--- config.mk ---
export PLATFORM = asap7
export DESIGN_NAME = mem_port_arbiter
export DESIGN_NICKNAME = d
export VERILOG_FILES = /design/src/rtl/mem_port_arbiter.sv
export SDC_FILE = /design/constraint.sdc
export NUM_CORES = 1
export LEC_CHECK = 0
export ABC_AREA = 1
export BUFFER_PORTS_ARGS = -buffer_cell BUFx2_ASAP7_75t_R
export CORE_UTILIZATION = 36
export CORNER = BC
export DETAILED_ROUTE_END_ITERATION = 10
export GPL_TIMING_DRIVEN = 0
export PLACE_DENSITY_LB_ADDON = 0.12
export SYNTH_ARGS = -nofsm -noshare
export SYNTH_HDL_FRONTEND = slang
export SYNTH_SLANG_ARGS = --single-unit
--- constraint.sdc ---
# times in ps, capacitances in fF
create_clock -name i_clk -period 323 [get_ports i_clk]
set_input_delay 16.15 -clock i_clk [delete_from_list [all_inputs] [get_ports i_clk]]
set_output_delay 16.15 -clock i_clk [all_outputs]
set_load 5 [all_outputs]
--- src/rtl/mem_port_arbiter.sv ---
`default_nettype none
// ============================================================================
//  Module      : mem_port_arbiter
//  Description : Round-robin arbiter that shares one memory request port
//                between an instruction-fetch requester (0) and a load/store
//                requester (1). An in-order tag FIFO remembers who issued each
//                outstanding request so in-order responses can be routed back.
//                Requester 0 responses can be discarded on a fetch redirect.
//  Revision    : 1.0 - initial release
// ============================================================================
module mem_port_arbiter #(
  parameter int REQ_W   = 66,
  parameter int RSP_W   = 32,
  parameter int MAX_OUT = 2
) (
  input  logic             i_clk,
  input  logic             i_rst,
  // requester 0 (instruction fetch)
  input  logic             i_req0_valid,
  input  logic [REQ_W-1:0] i_req0_pkt,
  output logic             o_req0_ready,
  // requester 1 (load/store unit)
  input  logic             i_req1_valid,
  input  logic [REQ_W-1:0] i_req1_pkt,
  output logic             o_req1_ready,
  // shared memory request port
  output logic             o_mem_valid,
  output logic [REQ_W-1:0] o_mem_pkt,
  input  logic             i_mem_ready,
  // memory response port (in request order)
  input  logic             i_mem_rsp_valid,
  input  logic [RSP_W-1:0] i_mem_rsp_data,
  output logic             o_mem_rsp_ready,
  // routed responses
  output logic             o_rsp0_valid,
  output logic [RSP_W-1:0] o_rsp0_data,
  input  logic             i_rsp0_ready,
  output logic             o_rsp1_valid,
  output logic [RSP_W-1:0] o_rsp1_data,
  input  logic             i_rsp1_ready,
  // fetch redirect: drop every in-flight requester 0 response
  input  logic             i_flush0
);

  // Pointer needs at least one bit even for a single-entry FIFO.
  localparam int c_PTR_W = (MAX_OUT > 1) ? $clog2(MAX_OUT) : 1;
  localparam int c_CNT_W = $clog2(MAX_OUT + 1);
  localparam logic [c_PTR_W-1:0] c_LAST_IDX = c_PTR_W'(MAX_OUT - 1);
  localparam logic [c_CNT_W-1:0] c_MAX_CNT  = c_CNT_W'(MAX_OUT);

  // Tag FIFO state: one id bit and one discard bit per entry.
  logic [MAX_OUT-1:0] r_tag_id;
  logic [MAX_OUT-1:0] r_tag_disc;
  logic [c_PTR_W-1:0] r_wr_ptr;
  logic [c_PTR_W-1:0] r_rd_ptr;
  logic [c_CNT_W-1:0] r_count;
  // Requester granted by the most recent memory handshake (1 = requester 1).
  logic               r_last;

  logic w_can_issue;
  logic w_sel0;
  logic w_sel1;
  logic w_push;
  logic w_push_id;
  logic w_pop;
  logic w_empty;
  logic w_head_id;
  logic w_head_disc;

  // Wrap-around increment for FIFO pointers (depth need not be a power of 2).
  function automatic logic [c_PTR_W-1:0] f_next(input logic [c_PTR_W-1:0] p);
    f_next = (p == c_LAST_IDX) ? '0 : p + 1'b1;
  endfunction

  // ---------------------------------------------------------------------------
  // Request path: purely combinational, so arbitration costs no cycles.
  // ---------------------------------------------------------------------------
  // Occupancy is checked before any same-cycle pop, so a full FIFO always
  // blocks the grant even when a response is retiring that cycle.
  assign w_can_issue = (r_count < c_MAX_CNT);

  // On a tie the requester that did not win the last handshake goes next.
  assign w_sel0 = i_req0_valid & (~i_req1_valid | r_last);
  assign w_sel1 = i_req1_valid & (~i_req0_valid | ~r_last);

  assign o_mem_valid  = (w_sel0 | w_sel1) & w_can_issue;
  assign o_mem_pkt    = w_sel1 ? i_req1_pkt : i_req0_pkt;
  assign o_req0_ready = w_sel0 & i_mem_ready & w_can_issue;
  assign o_req1_ready = w_sel1 & i_mem_ready & w_can_issue;

  assign w_push    = o_mem_valid & i_mem_ready;
  assign w_push_id = w_sel1;

  // ---------------------------------------------------------------------------
  // Response path: routed straight from the FIFO head, no storage added.
  // ---------------------------------------------------------------------------
  assign w_empty     = (r_count == '0);
  assign w_head_id   = r_tag_id[r_rd_ptr];
  assign w_head_disc = r_tag_disc[r_rd_ptr];

  assign o_rsp0_data = i_mem_rsp_data;
  assign o_rsp1_data = i_mem_rsp_data;

  // Steer the response to its owner; empty FIFO or discarded head sinks it.
  always_comb begin
    o_rsp0_valid    = 1'b0;
    o_rsp1_valid    = 1'b0;
    o_mem_rsp_ready = 1'b1;
    if (!w_empty && !w_head_disc) begin
      if (w_head_id) begin
        o_rsp1_valid    = i_mem_rsp_valid;
        o_mem_rsp_ready = i_rsp1_ready;
      end else begin
        o_rsp0_valid    = i_mem_rsp_valid;
        o_mem_rsp_ready = i_rsp0_ready;
      end
    end
  end

  // Only a response that belongs to an outstanding tag retires the head.
  assign w_pop = i_mem_rsp_valid & o_mem_rsp_ready & ~w_empty;

  // ---------------------------------------------------------------------------
  // State
  // ---------------------------------------------------------------------------
  // FIFO pointers, occupancy and round-robin history.
  always_ff @(posedge i_clk) begin
    if (i_rst) begin
      r_wr_ptr <= '0;
      r_rd_ptr <= '0;
      r_count  <= '0;
      r_last   <= 1'b1;
    end else begin
      if (w_push) begin
        r_wr_ptr <= f_next(r_wr_ptr);
        r_last   <= w_push_id;
      end
      if (w_pop) begin
        r_rd_ptr <= f_next(r_rd_ptr);
      end
      case ({w_push, w_pop})
        2'b10:   r_count <= r_count + 1'b1;
        2'b01:   r_count <= r_count - 1'b1;
        default: r_count <= r_count;
      endcase
    end
  end

  // Tag entries: write on handshake; a flush marks every requester 0 entry,
  // including one being written in the same cycle.
  always_ff @(posedge i_clk) begin
    if (i_rst) begin
      r_tag_id   <= '0;
      r_tag_disc <= '0;
    end else begin
      for (int i = 0; i < MAX_OUT; i++) begin
        if (w_push && (r_wr_ptr == c_PTR_W'(i))) begin
          r_tag_id[i]   <= w_push_id;
          r_tag_disc[i] <= i_flush0 & ~w_push_id;
        end else if (i_flush0 && !r_tag_id[i]) begin
          r_tag_disc[i] <= 1'b1;
        end
      end
    end
  end

  // A response with nothing outstanding is a protocol error upstream.
  always_ff @(posedge i_clk) begin
    assert (i_rst || !(i_mem_rsp_valid && w_empty))
      else $error("arbiter orphan response");
  end

endmodule
`default_nettype wire

# After elaboration in Yosys (flattened, before gate mapping)
# Cells that the tools add are included.
op_classes:
  addsub: 4
  order_cmp: 2
  eq_ne: 2
  n_mux: 18
  bitwise: 20
  reduce_logical: 13
op_table:
  columns: ["op", "count"]
  rows:
  - ["66-bit two-way mux", 1]
  - ["1-bit two-way mux", 16]
  - ["1-bit bitwise AND", 11]
  - ["1-bit inverter", 6]
  - ["2-bit nonzero test", 3]
  - ["1-bit logical AND", 5]
  - ["1-bit zero test", 4]
  - ["2-bit case mux with 2 select lines", 1]
  - ["1-bit bitwise OR", 3]
  - ["1-bit adder, second input constant", 2]
  - ["2-bit by 1-bit adder with 2-bit output, second input constant", 1]
  - ["2-bit by 1-bit == test with 1-bit output, second input constant", 1]
  - ["2-bit == test, second input constant", 1]
  - ["2-bit zero test", 1]
  - ["1-bit by 2-bit < comparator with 1-bit output, second input constant", 1]
  - ["2-bit < comparator, second input constant", 1]
  - ["2-bit by 1-bit subtractor with 2-bit output, second input constant", 1]
totals:
  reg_bits: 9
  inputBits: 173
  out_inout_bits: 136
  elab_cells: 67

# Logic depth before layout (Yosys ltp)
# Gate-level depths: netlist (run 1).
logic_depth:
  depth_word: 9
  depth_mapped: 9
  mapped_depth_nobuf: 8

# Worst setup path before layout (run 1)
# OpenSTA, ideal clock, no wires.
synth_timing:
  path_type: "reg-to-reg"
  from: "reg r_count[1]"
  to: "reg r_tag_disc[0]"
  setup_ps: 11.3
  arrival_time_ps: 157.4
  required_ps: 311.7
  path_slack_ps: 154.3
  stages_incl_launch_ff: 9
  path_buffers: 0
  synth_period_minus_slack_ps: 168.7
  path_cell_list: "DFFHQNx1 -> OA21x2 -> NAND2x2 -> INVx6 -> NAND2x2 -> NAND2x2 -> OAI21x1 -> NAND2x1 -> AOI21x1"
synth_between:
  elab_chain_len: 5
  word_cells_on_any_way: 6
  cone_classes: "order compare (1); mux (1); bitwise (2); reduce/logical (2)"
synth_rtl:
  columns: ["item", "line", "source"]
  rows:
  - ["start: declaration", "56", "logic [c_CNT_W-1:0] r_count;"]
  - ["start signal: assignment", "142", "2'b10: r_count <= r_count + 1'b1;"]
  - ["start signal: assignment", "143", "2'b01: r_count <= r_count - 1'b1;"]
  - ["start signal: assignment", "144", "default: r_count <= r_count;"]
  - ["2-bit < comparator (*)", "80", "assign w_can_issue = (r_count < c_MAX_CNT);"]
  - ["1-bit bitwise AND (*)", "86", "assign o_mem_valid = (w_sel0 | w_sel1) & w_can_issue;"]
  - ["net o_mem_valid", "27", "output logic o_mem_valid,"]
  - ["1-bit bitwise AND (*)", "91", "assign w_push = o_mem_valid & i_mem_ready;"]
  - ["1-bit logical AND (*)", "157", "if (w_push && (r_wr_ptr == c_PTR_W'(i))) begin"]
  - ["1-bit two-way mux / 2-bit nonzero test (equally long branches)", null, null]
  - ["end signal: indexed assignment", "159", "r_tag_disc[i] <= i_flush0 & ~w_push_id;"]
  - ["end: declaration", "53", "logic [MAX_OUT-1:0] r_tag_disc;"]
# The timed path passes the listed nets; every way through them passes the cells marked *.
# A chain may end at the register's enable or synchronous reset.

# Final worst setup path (run 1)
layout_timing:
  from: "reg r_last"
  to: "out o_mem_pkt[41]"
layout_between:
  elab_chain_len: 4
layout_rtl:
  columns: ["item", "line", "source"]
  rows:
  - ["start: declaration", "58", "logic r_last;"]
  - ["start signal: assignment", "136", "r_last <= w_push_id;"]
  - ["1-bit inverter", "84", "assign w_sel1 = i_req1_valid & (~i_req0_valid | ~r_last);"]
  - ["1-bit bitwise OR", "84", null]
  - ["1-bit bitwise AND", "84", null]
  - ["66-bit two-way mux", "87", "assign o_mem_pkt = w_sel1 ? i_req1_pkt : i_req0_pkt;"]
  - ["end: declaration", "28", "output logic [REQ_W-1:0] o_mem_pkt,"]
# Every way passes these cells.

==> run metrics, run 1 <==
Layout Nets 753; Post-CTS Setup Repair Bufs 0; Initial Util 36.96%; multi-input logic area 18.52 sq um; FMAX 4559 MHz; Yosys reg bits 9; unrepaired setup endpoints after global routing false; Skew-Pair Late Insertion Delay 29 ps; PwrDens 10750 nW/um^2; final core occ 66.16%; drt pass-1 iters 4; ANT nets after route 0; via count of the first global-routing pass 3614; CTS buffer count 3; detailed placement HPWL 1169 microns; Die Width 10.84 microns; crit-path cells INVx1 -> AO21x2 -> INVx2 -> BUFx3 -> BUFx2 -> AO21x1 -> BUFx2; Final Cycle Share 67.91%; Syn Nets 473; largest net degree at the start of global routing 11; worst r2r src r_rd_ptr; Total Wirelength 1267 microns; hold path cells 2; cell taking the most area after synthesis AO21x1; worst path arrival time 203 ps; TritonCTS clock tree done; Hold Buf Count CTS 0; most common flop cell mapped by yosys DFFHQNx1; Final Critical Period 219.4 ps; Switching Share 49.86%; final hold viol count 0; Setup crit start r_last; Clock Power Share 6.0%; Sequential Power Share 13.6%; Critical-path top delay cell DFFHQNx1; chip height 10.84 microns; Gate Count Post-Synth 300; post-CTS sizing 0; wire per inst 1.970 microns; Pwr Total 0.5408 mW; Yosys top cell area share 21.47%; H-tree depth 1; CP Launch Type register; first-pass GRT wire length 1932 microns; ports placed on the boundary 309; setup tns final 0 ps; Synth Warn # 1; CTS root buffer BUFx2; DRC viols 0; via/cell ratio 5.675; register area share after synthesis 9.336%; Iteration-0 DRC Markers 67; Worst-path clk slew 15 ps; slew margin rel. 84.45%; P&R area growth vs syn 79.00%; hold wc startpoint i_rst; Worst Hold Class in2reg; Critical Path End Type output port; clk buf depth 2; Max-Cap Viols 0; core footprint 76.05 sq um; fill count 475; CP Max Fanout 10; # setup viols final 0; antenna cells 0; CTS sink cnt 9; register area 2.624 sq um; synth top area cells AO21x1, AND2x2, BUFx2, DFFHQNx1, NAND2x1; post-route insts no fill 643; ys async rst share 0%; synthesized area 28.11 sq um; gpl congestion 0.5781; Vias 3649; outcome finished, final reports clean; commonest cells after routing, fill and taps aside BUFx2, AO21x1, AND2x2, NAND2x1, INVx1; ratio of cells with drive above 1 in the final layout 76.68%; power share of the combinational group 80.5%; max incr delay on CP 37 ps; dpl cells 639; total global-route track usage 12.80%; Crit path top cell by count BUFx2; number of port buffers 275; # rows 32; most common cell after layout, fill and taps aside BUFx2; Die ar. 117.4 sq um; Overflow after GRT 0; Yosys cell types 28; Critical Path RT 307 ps; Pint 0.2711 mW; net load switching power 0.2696 mW; kind of critical path reg2out; Slew @ Worst Pin 49.75 ps; max-slew violations 0; VDD IR max 2.526 mV; clk_skew 1.632 ps; leakage 32.19 nW; worst r2r path cells 8; Avg Cell Area, Syn 0.09370 sq um
-- power by group through the flow --
stage          combinational (mW)  clock [mW]  sequential (mW)
6_report                    0.435      0.0323           0.0734
3_5_place_dp                0.437           0           0.0751
2_1_floorplan               0.322           0           0.0735
3_3_place_gp                0.434           0           0.0748
4_1_cts                     0.438      0.0321           0.0737
5_1_grt                     0.451      0.0337           0.0743
-- through the flow --
stage / hold slack (ps) / cell area [sq um] / worst slack, ps
after global routing: 5.330 / 50.32 / 96.05
after floorplan: 20.79 / 28.11 / 154.3
after detailed placement: 36.69 / 50.02 / 138.2
after global placement: 35.98 / 50.02 / 140.4
after CTS: 4.473 / 50.32 / 104.8
final: 4.589 / 50.32 / 103.6
-- final timing paths --
kind,end,slack (ps)
hold / removal,r_tag_disc[0],5
setup reg to reg,r_count[1],150
hold reg to reg,r_last,48
setup / recovery,o_mem_pkt[41],104
-- cells in the mapped netlist (2+ instances only) --
| cell type | number |
|---|---|
| NAND2x1 | 15 |
| DFFHQNx1 | 9 |
| NAND2x2 | 4 |
| AO221x2 | 2 |
| OAI21x1 | 6 |
| BUFx3 | 2 |
| AOI21x1 | 9 |
| AO21x1 | 69 |
| AND4x1 | 2 |
| INVx1 | 13 |
| BUFx2 | 77 |
| NOR2x1 | 9 |
| NOR3x1 | 2 |
| AND2x2 | 67 |
-- kinds of logic (layout without fill, tap and decap cells) --
kind of cell,after synthesis,after routing,share of synthesized area (%)
AO/OA/AOI/OAI,89,89,29.98
buffers and inverters,97,376,24.79
XOR/XNOR,1,1,0.5705
flip-flops,9,9,9.336
AND/OR/NAND/NOR,104,104,35.32
-- critical path, delay by kind of cell (launching register included) --
| family | cells | cell delay [ps] |
|---|---|---|
| flops | 1 | 37 |
| compound gates | 2 | 43 |
| buf+inv | 5 | 92 |
-- layer usage --
metal	routed length [microns]	track usage (%)	vias to the layer above	part of all wire (%)
M2	360	22.43	1624	28
M6	0	0	0	0
M7	0	0	-	0
M1	-	-	1461	-
M4	225	9.127	178	18
M5	162	8.576	0	13
M3	517	23.41	386	41
-- sequential cells by signal, summed over array words and instances, names as in the netlist --
name and cells:
r_count 2, r_tag_disc 2, r_tag_id 2, r_last 1, r_rd_ptr 1, r_wr_ptr 1
-- area by class of cell --
class / count / area share, %
plain buffers: 80 / 12.03
inverters: 17 / 1.826
well taps: 64 / 3.709
repair buffers: 275 / 39.84
flip-flops and latches: 9 / 5.216
clock buffers: 4 / 0.5795
multi-input cells: 194 / 36.80
Note: power is estimated with default switching activity, not from simulation.
==> run 2, diff against run 1 <==
--- a/config.mk
+++ b/config.mk
@@ -5,9 +5,9 @@
 export SDC_FILE = /design/constraint.sdc
 export NUM_CORES = 1
 export LEC_CHECK = 0
-export ABC_AREA = 1
+export ABC_AREA = 0
 export BUFFER_PORTS_ARGS = -buffer_cell BUFx2_ASAP7_75t_R
-export CORE_UTILIZATION = 36
+export CORE_UTILIZATION = 29
 export CORNER = BC
 export DETAILED_ROUTE_END_ITERATION = 10
 export GPL_TIMING_DRIVEN = 0
==> constraint.sdc (replaced) <==
# times in ps, capacitances in fF
create_clock -name i_clk -period 195 [get_ports i_clk]
set_input_delay 9.75 -clock i_clk [delete_from_list [all_inputs] [get_ports i_clk]]
set_output_delay 9.75 -clock i_clk [all_outputs]
set_load 5 [all_outputs]
==> run 2 against run 1 <==
Compared with the run above:
- worst setup slack worse by 96 ps
- combinational power increased by 22%
- clock power is 56% higher
- first-iteration DRC count is 57% lower
- register-to-register slack got worse by 130 ps
- total power rose by 25%
- non-clock buffer count increased by 3
- clock skew rose by 0.12 ps
- synthesized cell count down 8.0%
- design area decreased by 4.2%
- flip-flop and latch count is the same
- via count down 4.1%
- largest power group unchanged
==> run metrics, run 2 <==
Die ar. 128.6 sq um (+9.5%); Worst Hold Class in2reg; max incr delay on CP 51 ps (+14 ps); Iteration-0 DRC Markers 29 (-57%); fill count 508 (+6.9%); P&R area growth vs syn 90.61%; Adder-Cell Fraction of Synth Area 0% (unchanged); slew margin rel. 88.35% (+3.9 points); Worst-path clk slew 13 ps (-2 ps); Layout Nets 732 (-2.8%); Overflow after GRT 0 (unchanged); Compound-Gate Fraction of Synth Area 30.72% (+0.74 points); cell taking the most area after synthesis AND2x2; via/cell ratio 5.589 (-1.5%); synthesized area 25.30 sq um (-10%); ys async rst share 0% (unchanged); Gate Count Post-Synth 276 (-8.0%); Yosys cell types 20 (-29%); Critical-path top delay cell DFFHQNx2; TritonCTS clock tree done; post-route insts no fill 626 (-2.6%); largest family of logic cells by synthesized area simple AND/OR/NAND/NOR gates; commonest cells after routing, fill and taps aside BUFx2, AND2x2, AO21x1, DFFHQNx1, INVx1; VDD IR max 2.903 mV (+15%); Total Wirelength 1173 microns (-7.4%); wire per inst 1.874 microns (-4.9%); outcome finished, final reports clean; chip height 11.34 microns (+4.6%); final hold viol count 0 (unchanged); crit-path cells AND2x4 -> AOI21x1 -> AND2x2 -> AO21x1 -> OR3x1 -> BUFx2; largest net degree at the start of global routing 20 (+9); count leader, synth BUFx2; via count of the first global-routing pass 3367 (-6.8%); clk buf depth 2 (unchanged); Yosys top cell area share 24.90% (+3.4 points); core footprint 85.26 sq um (+12%); CP Launch Type register; drt pass-1 iters 2 (-2); r2r setup slk 23 ps (-127 ps); most common cell after layout, fill and taps aside BUFx2; FMAX 5338 MHz; Initial Util 29.67% (-7.3 points); Critical Path RT 185 ps (-122 ps); Simple-Gate Fraction of Synth Area 33.26% (-2.1 points); ports placed on the boundary 309 (unchanged); leakage 30.55 nW (-5.1%); Skew-Pair Late Insertion Delay 28 ps (about the same); worst r2r src r_count[1]; XOR/XNOR Fraction of Synth Area 0.6340% (+0.063 points); setup tns final 0 ps (unchanged); largest registers r_count: 2 flops, r_tag_disc: 2 flops, r_tag_id: 2 flops; # rows 34 (+6.3%); ANT nets after route 0 (unchanged); CTS root buffer BUFx2; H-tree depth 1 (unchanged); CP Max Fanout 5 (-5); register area share after synthesis 10.37% (+1.0 points); detailed placement HPWL 1095 microns (-6.3%); ratio of cells with drive above 1 in the final layout 79.93% (+3.2 points); Avg Cell Area, Syn 0.09165 sq um (-2.2%); worst path arrival time 178 ps (-26 ps); first-pass GRT wire length 1659 microns (-14%); Max-Cap Viols 0 (unchanged); Setup crit start r_rd_ptr; Final Critical Period 187.3 ps; total global-route track usage 10.20% (-2.6 points); hold wc startpoint i_flush0; Syn Nets 449 (-5.1%); most common flop cell mapped by yosys DFFHQNx1; Slew @ Worst Pin 37.27 ps (-12.47 ps); dpl cells 619 (-3.1%); max-slew violations 0 (unchanged); Final Cycle Share 96.07%; DRC viols 0 (unchanged); CTS sink cnt 9 (unchanged); # setup viols final 0 (unchanged); Synth Warn # 1 (unchanged); PwrDens 14050 nW/um^2 (+31%); Critical Path End Type output port; antenna cells 0 (unchanged); clk_skew 1.752 ps (+0.1194 ps); Die Width 11.34 microns (+4.6%); CTS buffer count 3 (unchanged); gpl congestion 0.5980 (+3.4%); number of port buffers 275 (unchanged); top post-synthesis cells by count BUFx2, AND2x2, AO21x1, DFFHQNx1, INVx1; kind of critical path reg2out; Vias 3499 (-4.1%); synth top area cells AND2x2, AO21x1, BUFx2, DFFHQNx1, OA21x2; unrepaired setup endpoints after global routing false; Yosys reg bits 9 (unchanged)
-- run 2: cell count changes after synthesis, moves of 5 or more --
cell     before  now
AOI21x1       9    3
NAND2x1      15    2
AND3x1        0    5
AND2x2       67   72
INVx1        13    8
-- run 2: worst max-delay path, delay by kind of cell, from the launching register on --
| kind | cells | cell delay [ps] |
|---|---|---|
| buffers and inverters | 1 | 19 |
| and+or+nand+nor | 3 | 54 |
| AOI/OAI and AO/OA | 2 | 24 |
| DFF | 1 | 51 |
-- run 2: logic make-up (layout without fill, tap and decap cells) --
logic type                Yosys count  count (layout)
DFF                                 9               9
AOI/OAI and AO/OA                  85              85
xor gates and xnor gates            1               1
buffers and inverters              88             370
and+or+nand+nor                    93              93
-- run 2: final timing paths --
path | to | cells after the start
max | o_mem_rsp_ready | 6
min | r_tag_disc[0] | 3
max reg2reg | r_count[0] | 5
min reg2reg | r_tag_disc[0] | 2
-- run 2: final cells by class --
cell class / count / area (sq um) / area share [%]
flip-flops and latches: 9 / 2.639 / 5.473
multi-input cells: 179 / 16.40 / 34.02
well taps: 68 / 1.983 / 4.112
clock buffers: 4 / 0.2916 / 0.6048
inverters: 8 / 0.3645 / 0.7560
plain buffers: 79 / 6.153 / 12.76
repair buffers: 279 / 20.38 / 42.27
-- run 2: power by group --
group / leakage [nW] / internal [mW] / switching, mW
Clock: 0.174 / 0.0271 / 0.0234
Combinational: 28.9 / 0.256 / 0.273
Sequential: 1.47 / 0.0862 / 0.0114
-- run 2: metrics by stage --
| step | hold WS (ps) | power (mW) | area (sq um) | setup WS [ps] | utilization (%) |
|---|---|---|---|---|---|
| CTS | 5.024 | 0.6754 | 47.95 | 2.935 | 56.24 |
| global placement | 24.88 | 0.6194 | 47.33 | 14.08 | 55.51 |
| detailed placement | 25.03 | 0.6216 | 47.33 | 13.61 | 55.51 |
| global route | 6.878 | 0.6989 | 48.22 | 0.05987 | 56.55 |
| floorplan | 22.78 | 0.4471 | 25.30 | 24.13 | - |
| finish | 7.386 | 0.6772 | 48.22 | 7.657 | 56.55 |
-- run 2: per-layer routing --
metal	wire, microns	global-route usage (%)
M4	237	7.710
M6	0	0
M7	0	0
M3	450	18.73
M2	318	17.47
M5	166	6.829
-- run 2: what timing repair did --
item	4_1_cts	5_1_grt
hold buffers	1	0
endpoints found under the hold margin	4	0
setup endpoints to repair	49	41
setup buffers	3	0
resized for setup	5	9
==> run 3, diff against run 2 <==
--- a/config.mk
+++ b/config.mk
@@ -11,7 +11,7 @@
 export CORNER = BC
 export DETAILED_ROUTE_END_ITERATION = 10
 export GPL_TIMING_DRIVEN = 0
-export PLACE_DENSITY_LB_ADDON = 0.12
+export PLACE_DENSITY = 0.86
 export SYNTH_ARGS = -nofsm -noshare
 export SYNTH_HDL_FRONTEND = slang
 export SYNTH_SLANG_ARGS = --single-unit
==> run 3 against run 2 <==
Compared with the run above:
- flip-flop and latch count stayed put
- worst setup slack worse by 2.0 ps
- critical endpoint is now o_mem_pkt[18]
- sequential share of layout area is 0.13 points lower
- cell count is 0.48% higher
- sequential power is 1% lower
- die area stayed put
- first-iteration DRC count is 38% lower
- non-clock buffer count is 3 higher
- utilization is 1.4 points higher
==> run metrics, run 3 (same netlist as run 2, synthesis figures left out) <==
outcome finished, final reports clean; Worst-path clk slew 14 ps (+2 ps); CTS sink cnt 9 (unchanged); VDD IR max 3.840 mV (+32%); M3 WL 465 microns (+3.3%); clk_skew 1.940 ps (+0.1884 ps); core footprint 85.26 sq um (unchanged); first-pass GRT wire length 1656 microns (-0.18%); P&R area growth vs syn 95.16%; most common cell after layout, fill and taps aside BUFx2; hold wc startpoint i_rst; uppermost layer routed M5; worst setup margin 5.688 ps (-1.969 ps); Worst Path Buf+Inv 3 (+2); via/cell ratio 5.550 (-0.70%); max-slew violations 0 (unchanged); # rows 34 (unchanged); max incr delay on CP 42 ps (-9 ps); CP Launch Type register; drt pass-1 iters 4 (+2); largest net degree at the start of global routing 20 (unchanged); crit-path cells OA21x2 -> BUFx6f -> BUFx6f -> AND2x2 -> AO21x1 -> BUFx3; Skew-Pair Late Insertion Delay 29 ps (about the same); ANT nets after route 0 (unchanged); H-tree depth 1 (unchanged); Clock Power Share 11.2% (+3.7 points); Slew @ Worst Pin 38.13 ps (+0.8553 ps); kind of critical path reg2out; Vias 3491 (-0.23%); wl on M2 316 microns (-0.63%); commonest cells after routing, fill and taps aside BUFx2, AND2x2, AO21x1, BUFx3; Pint 0.4107 mW (+11%); DRC viols 0 (unchanged); Final Critical Period 189.3 ps (+1.969 ps); CP Max Fanout 10 (+5); final instance area 49.37 sq um (+2.4%); final hold viol count 0 (unchanged); gpl congestion 0.5661 (-5.3%); total global-route track usage 9.895% (-0.30 points); worst r2r src r_count[1]; Total Wirelength 1143 microns (-2.6%); Pwr Total 0.7247 mW (+7.0%); Overflow after GRT 0 (unchanged); fill count 472 (-7.1%); via count of the first global-routing pass 3615 (+7.4%); Critical Path End Type output port; number of port buffers 275 (unchanged); Crit path top cell by count BUFx6f; detailed placement HPWL 1060 microns (-3.2%); Worst path depth 6 (unchanged); FMAX 5282 MHz (-1.0%); ports placed on the boundary 309 (unchanged); Setup Slack @ Placement 12.70 ps (-0.9090 ps); largest registers r_count: 2 flops, r_tag_disc: 2 flops, r_tag_id: 2 flops; worst r2r path cells 5 (unchanged); wire per inst 1.817 microns (-3.0%); chip height 11.34 microns (unchanged); leakage 32.00 nW (+4.7%); PwrDens 14680 nW/um^2 (+4.5%); Switching Share 43.33% (-2.2 points); Worst Hold Class in2reg; Sequential Power Share 13.3% (-1.1 points); Die Width 11.34 microns (unchanged); Iteration-0 DRC Markers 18 (-38%); Die ar. 128.6 sq um (unchanged); Max-Cap Viols 0 (unchanged); antenna cells 0 (unchanged); Area after DPL 47.33 sq um (unchanged); CTS root buffer BUFx2; Layout Nets 735 (+0.41%); slew margin rel. 88.08% (-0.27 points); Critical Path RT 185 ps (about the same); Initial Util 29.67% (unchanged); # setup viols final 0 (unchanged); CP delay by family, top buffers and inverters; Setup crit start r_last; WL M4 212 microns (-11%); TritonCTS clock tree done; Critical-path top delay cell DFFHQNx1; clk buf depth 2 (unchanged); ratio of cells with drive above 1 in the final layout 80.04% (+0.11 points); hold path cells 3 (unchanged); Final Cycle Share 97.08% (+1.0 points); net load switching power 0.3140 mW (+1.9%); CTS buffer count 3 (unchanged); worst path arrival time 180 ps (+2 ps); power share of the combinational group 75.5% (-2.6 points)
==> run 3: path summary, 6_finish.rpt <==
check,endpoint,slack [ps]
max,o_mem_pkt[18],6
min reg2reg,r_tag_disc[0],47
max reg2reg,r_count[0],20
min,r_count[1],6
==> run 3: power by group through the flow <==
stage,clock (mW),sequential (mW),combinational [mW]
floorplan,0,0.0979,0.349
global placement,0,0.0989,0.519
detailed placement,0,0.0990,0.523
CTS,0.0814,0.0963,0.531
global route,0.0845,0.0972,0.567
finish,0.0810,0.0962,0.547
==> run 3: stage by stage <==
stage | instances | hold slack (ps) | util (%) | TNS (ps)
floorplan | 276 | 22.78 | - | 0
global placement | 619 | 24.93 | 55.51 | 0
detailed placement | 619 | 25.29 | 55.51 | 0
CTS | 627 | 4.786 | 56.57 | -77.26
global route | 629 | 5.208 | 57.90 | -2.592
finish | 629 | 5.908 | 57.90 | 0
==> run 3: timing repair <==
action,4_1_cts,5_1_grt
hold buffers,1,0
endpoints found under the hold margin,4,0
setup buffers,4,3
resized for setup,7,49
endpoints found under the setup margin,60,47
pin swaps,1,2
==> run 3: layout make-up <==
| type | instances | area [sq um] | area share, % |
|---|---|---|---|
| repair buffers | 283 | 21.27 | 43.09 |
| inverters | 8 | 0.3645 | 0.7383 |
| plain buffers | 78 | 6.255 | 12.67 |
| multi-input cells | 179 | 16.40 | 33.23 |
| well taps | 68 | 1.983 | 4.017 |
| clock buffers | 4 | 0.4520 | 0.9155 |
| flip-flops and latches | 9 | 2.639 | 5.346 |
==> run 3: worst reg2reg max path: cells and delay by family (launching register included) <==
family          cells  stage delay (ps)
compound gates      3               73
xor+xnor            1               28
buf+inv             1               17
flops               1               50
==> run 3: routing by layer <==
layer	vias to the layer above	track usage, %
M7	-	0
M6	0	0
M5	0	5.996
M4	175	6.296
M3	356	19.22
M2	1547	17.34
M1	1413	-
